--- src/rtl/br_update_pkg.sv ---
// Types and helpers shared by the branch update queue and the branch predictor.
package br_update_pkg;

  localparam int HIST_W_DFLT = 5;
  localparam int CNT_W_DFLT  = 2;
  localparam int IDX_W_DFLT  = 2 * HIST_W_DFLT;

  typedef enum logic {INIT, RUN} updState_t;

  typedef struct packed {
    logic [IDX_W_DFLT-1:0] idx;
    logic [CNT_W_DFLT-1:0] cnt;
    logic                  taken;
  } brEntry_t;

  // PHT index: local history in the upper half, word-aligned PC bits below.
  function automatic logic [IDX_W_DFLT-1:0] phtIndex(input logic [HIST_W_DFLT-1:0] hist,
                                                     input logic [HIST_W_DFLT-1:0] pcBits);
    return {hist, pcBits};
  endfunction

endpackage

--- src/rtl/br_update_fifo.sv ---
// Circular buffer with compacted multi-entry push and peek/pop of the oldest
// PORTS entries; depth must be a power of two so pointers wrap for free.
module br_update_fifo
  import br_update_pkg::*;
#(
  parameter int W     = IDX_W_DFLT + CNT_W_DFLT + 1,
  parameter int DEPTH = 8,
  parameter int PORTS = 2
) (
  input  logic                       clk,
  input  logic                       rst,
  input  logic [PORTS-1:0]           pushValid,
  input  logic [W-1:0]               pushData [PORTS],
  input  logic [$clog2(DEPTH+1)-1:0] popCnt,
  output logic [W-1:0]               peekData [PORTS],
  output logic [PORTS-1:0]           peekValid,
  output logic [$clog2(DEPTH+1)-1:0] count
);

  localparam int PW = $clog2(DEPTH);
  localparam int CW = $clog2(DEPTH+1);

  logic [W-1:0]  mem [DEPTH];
  logic [PW-1:0] headPtr;
  logic [PW-1:0] tailPtr;
  logic [CW-1:0] pushCnt;

  always_comb begin
    pushCnt = '0;
    for (int i = 0; i < PORTS; i++) pushCnt = pushCnt + CW'(pushValid[i]);
  end

  always_ff @(posedge clk or posedge rst) begin
    if (rst) begin
      headPtr <= '0;
      tailPtr <= '0;
      count   <= '0;
    end else begin
      headPtr <= headPtr + PW'(popCnt);
      tailPtr <= tailPtr + PW'(pushCnt);
      count   <= count + pushCnt - popCnt;
    end
  end

  // Push ports are a valid prefix, so port i lands at tail+i.
  always_ff @(posedge clk) begin
    for (int i = 0; i < PORTS; i++) begin
      if (pushValid[i]) mem[tailPtr + PW'(i)] <= pushData[i];
    end
  end

  always_comb begin
    for (int i = 0; i < PORTS; i++) begin
      peekData[i]  = mem[headPtr + PW'(i)];
      peekValid[i] = (count > CW'(i));
    end
  end

endmodule

--- src/rtl/br_update_queue.sv ---
// Buffers resolved branches and drains them into a two-bank PHT, merging
// same-index pairs; initialises every PHT entry after reset.
//  state | meaning
//  INIT  | walking all PHT indices, writing the weakly-taken counter value
//  RUN   | draining queued updates, up to two PHT writes per cycle
module br_update_queue
  import br_update_pkg::*;
#(
  parameter int LANES  = 2,
  parameter int DEPTH  = 8,
  parameter int HIST_W = HIST_W_DFLT,
  parameter int CNT_W  = CNT_W_DFLT
) (
  input  logic                clk,
  input  logic                rst,
  input  logic [LANES-1:0]    resValid,
  input  logic [31:0]         resAddr     [LANES],
  input  logic [CNT_W-1:0]    resPrevCnt  [LANES],
  input  logic [HIST_W-1:0]   resPrevHist [LANES],
  input  logic [LANES-1:0]    resTaken,
  input  logic [LANES-1:0]    resMispred,
  input  logic [LANES-1:0]    resIsCondBr,
  output logic                resReady,
  output logic [LANES-1:0]    phtWE,
  output logic [2*HIST_W-1:0] phtWA       [LANES],
  output logic [CNT_W-1:0]    phtWV       [LANES],
  output logic                recValid,
  output logic [HIST_W-1:0]   recIdx,
  output logic [HIST_W-1:0]   recHist,
  output logic                initBusy
);

  localparam int IDX_W = 2 * HIST_W;
  localparam int CW    = $clog2(DEPTH+1);
  localparam logic [CNT_W-1:0] INIT_CNT = CNT_W'(1) << (CNT_W-1);

  typedef struct packed {
    logic [IDX_W-1:0] idx;
    logic [CNT_W-1:0] cnt;
    logic             taken;
  } qEntry_t;

  localparam int EW = $bits(qEntry_t);

  function automatic logic [CNT_W-1:0] satStep(input logic [CNT_W-1:0] c, input logic up);
    if (up) return (c == '1) ? c : c + CNT_W'(1);
    return (c == '0) ? c : c - CNT_W'(1);
  endfunction

  updState_t        state, stateNxt;
  logic [IDX_W-1:0] initIdx, initIdxNxt;

  qEntry_t          laneEntry [LANES];
  logic [LANES-1:0] pushValid;
  logic [EW-1:0]    pushData  [LANES];
  logic [EW-1:0]    peekData  [LANES];
  logic [LANES-1:0] peekValid;
  logic [CW-1:0]    popCnt;
  logic [CW-1:0]    count;
  qEntry_t          head, nxt;
  logic             unusedBits;

  assign resReady = !rst && (state == RUN) && (count <= CW'(DEPTH - LANES));
  assign initBusy = (state == INIT);

  always_comb begin
    for (int i = 0; i < LANES; i++) begin
      laneEntry[i].idx   = {resPrevHist[i], resAddr[i][HIST_W+1:2]};
      laneEntry[i].cnt   = satStep(resPrevCnt[i], resTaken[i]);
      laneEntry[i].taken = resTaken[i];
    end
  end

  // Compact accepted lanes onto the lowest push ports, preserving lane order.
  always_comb begin
    int nEn;
    nEn       = 0;
    pushValid = '0;
    for (int j = 0; j < LANES; j++) pushData[j] = '0;
    for (int i = 0; i < LANES; i++) begin
      if (resValid[i] && resReady) begin
        for (int j = 0; j < LANES; j++) begin
          if (j == nEn) begin
            pushValid[j] = 1'b1;
            pushData[j]  = laneEntry[i];
          end
        end
        nEn++;
      end
    end
  end

  br_update_fifo #(.W(EW), .DEPTH(DEPTH), .PORTS(LANES)) uFifo (
    .clk      (clk),
    .rst      (rst),
    .pushValid(pushValid),
    .pushData (pushData),
    .popCnt   (popCnt),
    .peekData (peekData),
    .peekValid(peekValid),
    .count    (count)
  );

  assign head = peekData[0];
  assign nxt  = peekData[1];

  always_ff @(posedge clk or posedge rst) begin
    if (rst) begin
      state   <= INIT;
      initIdx <= '0;
    end else begin
      state   <= stateNxt;
      initIdx <= initIdxNxt;
    end
  end

  always_comb begin
    stateNxt   = state;
    initIdxNxt = initIdx;
    popCnt     = '0;
    phtWE      = '0;
    for (int i = 0; i < LANES; i++) begin
      phtWA[i] = '0;
      phtWV[i] = '0;
    end
    if (!rst) begin
      case (state)
        INIT: begin
          phtWE[0]   = 1'b1;
          phtWA[0]   = initIdx;
          phtWV[0]   = INIT_CNT;
          initIdxNxt = initIdx + IDX_W'(1);
          if (initIdx == '1) stateNxt = RUN;
        end
        RUN: begin
          if (peekValid[0]) begin
            phtWE[0] = 1'b1;
            phtWA[0] = head.idx;
            phtWV[0] = head.cnt;
            popCnt   = CW'(1);
            if (peekValid[1]) begin
              // Same index folds into one write; same bank otherwise waits a cycle.
              if (nxt.idx == head.idx) begin
                phtWV[0] = satStep(head.cnt, nxt.taken);
                popCnt   = CW'(2);
              end else if (nxt.idx[0] != head.idx[0]) begin
                phtWE[1] = 1'b1;
                phtWA[1] = nxt.idx;
                phtWV[1] = nxt.cnt;
                popCnt   = CW'(2);
              end
            end
          end
        end
        default: ;
      endcase
    end
  end

  always_comb begin
    recValid = 1'b0;
    recIdx   = '0;
    recHist  = '0;
    for (int i = LANES-1; i >= 0; i--) begin
      if (!rst && resValid[i] && resMispred[i] && resIsCondBr[i]) begin
        recValid = 1'b1;
        recIdx   = resAddr[i][HIST_W+1:2];
        recHist  = {resPrevHist[i][HIST_W-2:0], resTaken[i]};
      end
    end
  end

  always_comb begin
    unusedBits = head.taken;
    for (int i = 0; i < LANES; i++) begin
      unusedBits = unusedBits ^ (^{resAddr[i][31:HIST_W+2], resAddr[i][1:0]});
    end
  end

  aNoPushWhenNotReady: assert property (@(posedge clk) disable iff (rst)
    !((|resValid) && !resReady));

endmodule

--- config.mk ---
export PLATFORM = asap7
export DESIGN_NAME = br_update_queue
export DESIGN_NICKNAME = d
export VERILOG_FILES = /design/src/rtl/br_update_pkg.sv /design/src/rtl/br_update_fifo.sv /design/src/rtl/br_update_queue.sv
export SDC_FILE = /design/constraint.sdc
export NUM_CORES = 1
export LEC_CHECK = 0
export BUFFER_PORTS_ARGS = -buffer_cell BUFx4_ASAP7_75t_R
export CAP_MARGIN = 5
export CORE_MARGIN = 1
export CORE_UTILIZATION = 45
export CORNER = BC
export DETAILED_ROUTE_END_ITERATION = 7
export PLACE_DENSITY = 0.66
export SETUP_SLACK_MARGIN = 40.0
export SYNTH_ARGS = -nofsm -noshare
export SYNTH_HDL_FRONTEND = slang
export SYNTH_HIERARCHICAL = 1
export SYNTH_MINIMUM_KEEP_SIZE = 0
export SYNTH_SLANG_ARGS = --single-unit
--- constraint.sdc ---
# times in ps, capacitances in fF
create_clock -name clk -period 1140 [get_ports clk]
set_clock_uncertainty 15 [all_clocks]
set_input_delay 228 -clock clk [delete_from_list [all_inputs] [get_ports clk]]
set_output_delay 228 -clock clk [all_outputs]
set_load 2 [all_outputs]
==> summary.md, run 1 <==
| Metric | Value |
|---|---|
| Max-Cap Viols | 0 |
| Syn Std Cell Area | 133 sq um |
| Post-CTS Resized | 0 |
| Leakage power | 0.0900 uW |
| Final GP Congestion | 0.580 |
| Die Span Y | approximately 19 um |
| Cell-by-cell trace of the critical path | BUFx6f -> INVx1 -> NAND2x1 -> OA211x2 -> AOI21x1 -> XNOR2x2 -> AND4x1 -> AND5x1 -> NOR2x1 -> OR4x1 -> BUFx4 |
| Cell family with the largest share of critical-path delay | buffers and inverters |
| PD cells | between 10000 and 15000 nW/um^2 |
| Type of origin of the critical path | flip-flop |
| CP Data Required Time | 897 ps |
| Setup TNS | 0 ps |
| Via count | 10700 |
| Wire length on M4 | 591 um |
| CTS root buffer | BUFx4 |
| Most common cell after layout, fill and taps aside | INVx1 |
| Pre-CTS WS | 423 ps |
| WL final | between 3000 and 4000 um |
| TritonCTS Buffers | 17 |
| Run status | finished, violations left |
| Initial DRT Pass Iterations | 4 |
| Post-CTS Hold Buffers | 0 |
| Worst vdd ir | 3.48 mV |
| Remaining antenna violation count | 0 |
| Design area | between 100 and 150 sq um |
| Area grow syn2layout | 8.49% |
| Worst setup margin | 351 ps |
| Cells after synthesis | 1053 |
| Global Route Usage Sum | 11.8% |
| Share of cells above drive strength 1 | between 30% and 40% |
| Syn_area_per_cell | 0.126 sq um |
| R2R setup slack | 517 ps |
| Pwr Total | about 1500 uW |
| CTS tree | built |
| Core box area | a little under 300 sq um |
| Worst Path Class, Setup | flip-flop to output pin |
| Fmax | roughly 1300 MHz |
| CP peak stage delay | between 100 and 150 ps |
| Unrepaired setup endpoints after global routing | no |
| # nets final | 1172 |
| Multi-input gate area | 80.5 sq um |
| Worst min-delay path category | flip-flop to flip-flop |
| Diode count | 0 |
| GRT overflow | 0 |
| Worst-Skew Late Latency | 64 ps |
| Post-DP HPWL | 2350 um |
| Yosys warns | 33 |
| Commonest non-fill, non-tap cells in the layout | 134 x INVx1, 104 x DFFHQNx1, 73 x BUFx4, 72 x NAND2x1, 58 x AO21x1 |
| Drt drc | 0 |
| Worst EP arrival | 546 ps |
| Worst-Margin Slew | 338 ps |
| Fillers | 1484 |
| Failing checks | slew limit |
| Die width | 19.2 um |
| Storage element area | 38.3 sq um |
| WP buf/inv | 3 |
| Number of vias per cell | between 8 and 9 |
| Fin crit share | 69.2% |
| Ports | 127 |
| DP Area | 138 sq um |
| Sink Count | between 100 and 150 |
| Clk buf depth | 2 |
| Relative slew slack | -5.62% |
| 1st-iter DRT viols | 314 |
| Initial Utilization | 45.6% |
| Number of global-route vias before repair | 9107 |
| Num rows | 63 |
| Final min period | 789 ps |
| IO buf count | 72 |
| CP endpoint kind | output pin |
| Final setup viols | 0 |
| Global-route wire length before repair | between 5000 and 6000 um |
| CP Max Fanout | approximately 130 |
| H-Tree Depth | 4 |
| Fin. max-slew vios | 28 |
| Die ar. | between 300 and 400 sq um |
| WL per Instance | a little under 3 um |
| Clk pin slew, worst setup/hold paths | around 13 ps |
| Final hold violations | 0 |
| Hold_ws | roughly 25 ps |
| WL M2 | 1340 um |
| Setup bufs post-CTS | 0 |
| CP max-delay cell | INVx1 |
| Largest net degree at the start of global routing | 135 |
| Routed length on M3 | 1650 um |
## power by group
group / total (uW) / internal (uW) / leakage (uW) / switching (uW)
Sequential: 358 / 297 / 0.0190 / 60.2
Clock: 213 / 131 / 0.00565 / 82.6
Combinational: 905 / 455 / 0.0653 / 450
Total: 1480 / 883 / 0.0900 / 593
## sequential cells by signal (all words and copies together) (netlist names)
signal and flops:
uFifo/mem 104, initIdx 10, uFifo/count 4, uFifo/headPtr 3
uFifo/tailPtr 3, state 1
## metrics by stage
stage / util [%] / instances
2_1_floorplan: - / 1075
3_3_place_gp: 47.2 / 1187
3_5_place_dp: 47.2 / 1187
4_1_cts: 49.4 / 1219
5_1_grt: 49.4 / 1219
6_report: 49.4 / 1219
## worst paths after layout
path                                  startpoint         endpoint  cells after the start
worst max-delay path            uFifo/headPtr[0]         phtWV[3]                     11
worst min register to register   uFifo/mem[1][1]  uFifo/mem[1][1]                      1
worst max register to register  uFifo/headPtr[0]   uFifo/count[2]                     15
worst min-delay path             uFifo/mem[1][1]  uFifo/mem[1][1]                      1
max in group asynchronous                    rst       initIdx[9]                      2
min in group asynchronous                    rst   uFifo/count[1]                      2
## layer usage
metal,share of wire [%],global-route usage [%]
M5,1.0,1.86
M4,16,4.11
M3,46,22.4
M2,37,29.2
M6,0,0
M7,0,0
## final cells by class
type                            count  share of cell area (%)
Timing Repair Buffer               77                    5.45
Tie cell                           25                   0.760
Tap cell                          126                    2.55
Inverter                          138                    4.26
Sequential cell                   125                    26.6
Clock buffer                       22                    3.43
Multi-Input combinational cell    696                    55.9
Clock inverter                     10                    1.01
Note: power is estimated with default switching activity, not from simulation.
==> run 2, diff against run 1 <==
--- a/config.mk
+++ b/config.mk
@@ -11,7 +11,7 @@
 export CORE_UTILIZATION = 45
 export CORNER = BC
 export DETAILED_ROUTE_END_ITERATION = 7
-export PLACE_DENSITY = 0.66
+export PLACE_DENSITY = 0.68
 export SETUP_SLACK_MARGIN = 40.0
 export SYNTH_ARGS = -nofsm -noshare
 export SYNTH_HDL_FRONTEND = slang
==> constraint.sdc (replaced) <==
# times in ps, capacitances in fF
create_clock -name clk -period 680 [get_ports clk]
set_clock_uncertainty 15 [all_clocks]
set_input_delay 136 -clock clk [delete_from_list [all_inputs] [get_ports clk]]
set_output_delay 136 -clock clk [all_outputs]
set_load 2 [all_outputs]
==> summary.md, run 2 (same netlist as run 1, synthesis figures left out) <==
| Metric | Value |
|---|---|
| Run status | complete, no violations |
| Number of global-route vias before repair | a little over 9000 |
| Worst setup margin | roughly 80 ps |
| Fin. max-slew vios | 0 |
| Wire length on M4 | between 400 and 500 um |
| Share of cells above drive strength 1 | about 37% |
| DP Area | 138 sq um |
| Commonest non-fill, non-tap cells in the layout | 134 x INVx1, 104 x DFFHQNx1, 74 x BUFx4, 72 x NAND2x1, 58 x AO21x1 |
| Worst Path Class, Setup | flip-flop to output pin |
| Core box area | 291 sq um |
| Relative slew slack | between 40 and 50% |
| Storage element area | 38.3 sq um |
| Remaining antenna violation count | 0 |
| CP Max Fanout | 23 |
| Leakage power | 0.0892 uW |
| Max-Cap Viols | 0 |
| WL M2 | 1370 um |
| Post-DP HPWL | 2380 um |
| Reg2reg start | uFifo/headPtr[1] |
| Die Span Y | around 19 um |
| Fin crit share | between 80 and 90% |
| R2r endpoint | uFifo/count[2] |
| Largest regs | uFifo/mem: 104 flops, initIdx: 10 flops, uFifo/count: 4 flops |
| Cells on worst reg2reg path | 15 |
| Post-CTS Resized | 0 |
| Worst EP arrival | 447 ps |
| Worst vdd ir | between 3 and 4 mV |
| Worst hold path cell count | 1 |
| Setup TNS | 0 ps |
| Sink Count | 125 |
| CP peak stage delay | 93 ps |
| Final min period | 598 ps |
| Drt drc | 0 |
| Fmax | 1670 MHz |
| Cell-by-cell trace of the critical path | NAND2x1 -> BUFx3 -> OA22x2 -> OA211x2 -> AOI21x1 -> XNOR2x2 -> AND4x1 -> AND5x1 -> NOR2x1 -> OR4x1 -> BUFx4 |
| PD cells | 16700 nW/um^2 |
| Fillers | 1508 |
| TritonCTS Buffers | 17 |
| CP endpoint kind | output pin |
| Worst min-delay path category | flip-flop to flip-flop |
| WL per Instance | ~2.9 um |
| Multi-input gate area | 80.5 sq um |
| Diode count | 0 |
| 1st-iter DRT viols | 340 |
| Clk buf depth | 2 |
| Post-CTS Hold Buffers | 0 |
| Num rows | 63 |
| Worst-Margin Slew | around 180 ps |
| # nets final | between 1000 and 1500 |
| Worst-Skew Late Latency | ~63 ps |
| Clk pin slew, worst setup/hold paths | between 10 and 15 ps |
| Area grow syn2layout | 7.79% |
| Via count | 10700 |
| Pre-CTS WS | 152 ps |
| Final GP Congestion | 0.592 |
| Initial DRT Pass Iterations | 4 |
| Setup bufs post-CTS | 0 |
| Final setup viols | 0 |
| CTS tree | built |
| Largest net degree at the start of global routing | 98 |
| Global Route Usage Sum | 11.6% |
| CTS root buffer | BUFx4 |
| Hold Path Origin | uFifo/mem[1][1] |
| H-Tree Depth | 4 |
| Hold EP | uFifo/mem[1][1] |
| Ports | 127 |
| IO buf count | slightly above 70 |
| Most common cell after layout, fill and taps aside | INVx1 |
| R2R setup slack | 152 ps |
| Max reg flops | 104 |
| Number of vias per cell | 8.74 |
| Die width | ~19 um |
| Global-route wire length before repair | 5240 um |
| Unrepaired setup endpoints after global routing | no |
| Initial Utilization | 45.6% |
| CP max-delay cell | DFFASRHQNx1 |
| CP Data Required Time | 529 ps |
| Design area | 143 sq um |
| Die ar. | 367 sq um |
| Routed length on M3 | 1670 um |
| Top reg by flops | uFifo/mem |
| Final hold violations | 0 |
| Type of origin of the critical path | flip-flop |
| GRT overflow | 0 |
| WL final | around 3600 um |
==> run 2: cell count changes in the layout (fill, tap and decap cells not counted), sizes merged <==
cell	previous run	this run
INV	146	143
BUF	99	111
CKINVDC	2	0
==> run 2: final cells by class <==
class / count / area share, %
well taps: 126 / 2.57
inverters: 138 / 4.28
clock inverters: 5 / 0.275
repair buffers: 85 / 5.98
flip-flops and latches: 125 / 26.8
clock buffers: 26 / 3.07
tie cells: 25 / 0.765
multi-input cells: 696 / 56.3
==> run 2: report_power, final <==
part           internal, uW  leakage (uW)  total, uW  switching (uW)
logic                   744        0.0659       1480             741
registers               499        0.0190        614             115
clock network           176       0.00427        294             119
==> run 2: how the worst max path moves through the flow <==
stage                      from        endpoint  depth (start not counted)
6_report       uFifo/headPtr[1]        phtWV[3]                         11
3_5_place_dp   uFifo/headPtr[1]        phtWV[3]                         11
3_3_place_gp   uFifo/headPtr[1]        phtWV[3]                         11
2_1_floorplan  uFifo/headPtr[1]  uFifo/count[2]                         17
5_1_grt        uFifo/headPtr[1]        phtWV[3]                         11
4_1_cts        uFifo/headPtr[1]        phtWV[3]                         11
==> run 2: worst max-delay path, delay by kind of cell (launching register included) <==
kind	cells	cell delay [ps]
xor gates and xnor gates	1	24
DFF	1	93
buffers and inverters	2	54
AOI/OAI and AO/OA	3	50
and+or+nand+nor	5	160
==> run 2: per-stage QoR <==
| stage | util (%) | hold slack [ps] | cells | power (uW) |
|---|---|---|---|---|
| finish | 49.1 | 25.6 | 1226 | 2390 |
| global placement | 47.5 | 24.9 | 1195 | 2080 |
| global route | 49.1 | 27.0 | 1226 | 2460 |
| floorplan | - | 22.7 | 1075 | 1910 |
| detailed placement | 47.5 | 25.3 | 1195 | 2090 |
| CTS | 49.1 | 25.6 | 1226 | 2380 |
==> run 2: layer usage <==
| layer | GRT usage (%) | vias to the layer above | share of wire [%] |
|---|---|---|---|
| M7 | 0 | - | 0 |
| M6 | 0 | 0 | 0.028 |
| M5 | 1.38 | 2 | 0.73 |
| M4 | 4.10 | 43 | 14 |
| M3 | 22.5 | 843 | 47 |
| M2 | 28.5 | 5922 | 39 |
| M1 | - | 3903 | - |
==> run 3, diff against run 2 <==
--- a/config.mk
+++ b/config.mk
@@ -11,10 +11,8 @@
 export CORE_UTILIZATION = 45
 export CORNER = BC
 export DETAILED_ROUTE_END_ITERATION = 7
-export PLACE_DENSITY = 0.68
+export PLACE_DENSITY = 0.69
 export SETUP_SLACK_MARGIN = 40.0
 export SYNTH_ARGS = -nofsm -noshare
 export SYNTH_HDL_FRONTEND = slang
-export SYNTH_HIERARCHICAL = 1
-export SYNTH_MINIMUM_KEEP_SIZE = 0
 export SYNTH_SLANG_ARGS = --single-unit
==> summary.md, run 3 <==
| Metric | Value |
|---|---|
| Clk pin slew, worst setup/hold paths | ~11 ps |
| Area fraction in compound gates after synthesis | 31.2% |
| Syn_area_per_cell | 0.134 sq um |
| Yosys top cell by area | DFFHQNx1 |
| Final setup viols | 0 |
| Clk buf depth | 2 |
| WL final | 2770 um |
| Final min period | 585 ps |
| Fin crit share | between 80% and 90% |
| Cells on worst reg2reg path | 12 |
| Ports | 127 |
| Final hold violations | 0 |
| Worst-Margin Slew | roughly 130 ps |
| Worst EP arrival | 434 ps |
| Number of global-route vias before repair | just under 8000 |
| Reg2reg start | uFifo.headPtr[1] |
| Prevailing post-synth register cell | DFFHQNx1 |
| Via count | 8919 |
| Register area share after synthesis | 32.8% |
| Number of vias per cell | 8.45 |
| Diode count | 0 |
| Fillers | between 1000 and 1500 |
| Area grow syn2layout | 10.9% |
| Worst-Skew Late Latency | ~64 ps |
| TritonCTS Buffers | 17 |
| Final GP Congestion | ~0.55 |
| Design area | around 130 sq um |
| Largest net degree at the start of global routing | 81 |
| Share of cells above drive strength 1 | 30.1% |
| Max-Cap Viols | 0 |
| Core box area | roughly 260 sq um |
| Post-synth top area share | 25.9% |
| PD cells | 17800 nW/um^2 |
| CP Max Fanout | 54 |
| R2r endpoint | uFifo.count[2] |
| Num rows | 59 |
| Post-CTS Resized | 0 |
| Drt drc | 0 |
| Syn Std Cell Area | about 120 sq um |
| Setup TNS | 0 ps |
| CP endpoint kind | output pin |
| Setup bufs post-CTS | 0 |
| Top reg by flops | uFifo.mem |
| WL M2 | 1100 um |
| Remaining antenna violation count | 0 |
| Unrepaired setup endpoints after global routing | no |
| Simple logic cell fraction of the synthesized area | 24.2% |
| Largest regs | uFifo.mem: 104 flops, initIdx: 10 flops, uFifo.count: 4 flops |
| Post-synth cell types | between 40 and 50 |
| Dominant cells by area after synthesis | DFFHQNx1 26%, AO221x1 13%, NOR2x1 8.6% |
| 1st-iter DRT viols | about 300 |
| Type of origin of the critical path | flip-flop |
| IO buf count | 72 |
| Fmax | approximately 1700 MHz |
| Initial DRT Pass Iterations | 5 |
| Leakage power | about 0.075 uW |
| Post-DP HPWL | 1950 um |
| Most common cell after layout, fill and taps aside | NOR2x1 |
| Hold Path Origin | initIdx[9] |
| Worst Setup EP | phtWV[2] |
| Yosys warns | 1 |
| Die Span Y | 18.1 um |
| Max reg flops | between 100 and 150 |
| Cells after synthesis | 873 |
| CTS root buffer | BUFx4 |
| Worst vdd ir | 6.41 mV |
| Run status | complete, no violations |
| Die ar. | 328 sq um |
| Global-route wire length before repair | 4210 um |
| Global Route Usage Sum | just over 10% |
| Sink Count | 125 |
| Post-CTS Hold Buffers | 0 |
| WL per Instance | 2.63 um |
| Initial Utilization | 45.8% |
| CTS tree | built |
| Yosys reg bits | 125 |
| Worst min-delay path category | flip-flop to flip-flop |
| Commonest non-fill, non-tap cells in the layout | 115 x NOR2x1, 104 x AO221x1, 104 x DFFHQNx1, 73 x BUFx4, 54 x NAND2x1 |
| Combinational family with the most area after synthesis | compound AO/OA/AOI/OAI gates |
| Xor and xnor area share after synthesis | 3.99% |
| Routed length on M3 | 1310 um |
| CP Data Required Time | 529 ps |
| Most common cell in the netlist | NOR2x1 |
| Synth async-reset ratio | 16.8% |
| Worst Path Class, Setup | flip-flop to output pin |
| Fin. max-slew vios | 0 |
| DP Area | 124 sq um |
| Wire length on M4 | 331 um |
| Die width | 18.1 um |
| Uppermost layer routed | M5 |
| # nets final | 1015 |
| Adder-Cell Fraction of Synth Area | 1.09% |
| Critical path startpoint | uFifo.headPtr[1] |
| H-Tree Depth | 4 |
| GRT overflow | 0 |
| Relative slew slack | between 60% and 70% |
| R2R setup slack | 168 ps |
| Most frequent cells after synthesis | 115 x NOR2x1, 104 x AO221x1, 104 x DFFHQNx1 |
| Hold_ws | 32.6 ps |
[run 3: layout make-up]
cell class                 count  area (sq um)  area share [%]
multi-input combinational    630          70.8            54.6
sequential                   125          38.3            29.5
timing repair buffer          78          7.93            6.12
clock buffer                  23          4.74            3.65
tap                          118          3.44            2.65
inverter                      51          2.27            1.75
clock inverter                 9          1.25           0.967
tie                           21         0.919           0.709
[run 3: per-stage QoR]
step	setup slack, ps	power [uW]	utilization, %	cells
2_1_floorplan	227	1800	-	893
5_1_grt	84.6	2370	50.7	1055
6_report	95.2	2300	50.7	1055
4_1_cts	103	2300	50.7	1055
3_5_place_dp	169	1970	48.4	1023
3_3_place_gp	168	1960	48.4	1023
[run 3: cells by family (layout without fill, tap and decap cells)]
logic type	after synthesis	after routing
and+or+nand+nor	315	315
AOI/OAI and AO/OA	278	278
DFF	125	125
buffers and inverters	117	161
xor gates and xnor gates	29	29
adders and majority gates	8	8
other	1	21
[run 3: how the worst min path moves through the flow]
stage                       end  cells past startpoint  slack (ps)
after floorplan           state                      2          30
after global placement    state                      2          32
after detailed placement  state                      2          33
after CTS                 state                      2          33
after global routing      state                      2          36
final                     state                      2          33
[run 3: critical path: stages, from the launching register on]
cell and delay, ps:
DFFASRHQNx1 50, INVx3 44, OA211x2 56, AO21x1 20, OA222x2 27, XOR2x2 22, OR5x1 57, OR3x1 29
OA211x2 25, BUFx4 20
[run 3: power by group]
part | switching [uW] | total [uW] | internal (uW)
Sequential | 132 | 652 | 520
Combinational | 619 | 1320 | 697
Clock | 132 | 336 | 204
Total | 883 | 2300 | 1420
[run 3: metal layers]
layer,track usage (%),vias to the layer above
M7,0,-
M6,0,0
M5,1.66,0
M4,2.77,46
M3,20.1,668
M2,25.0,4894
M1,-,3311
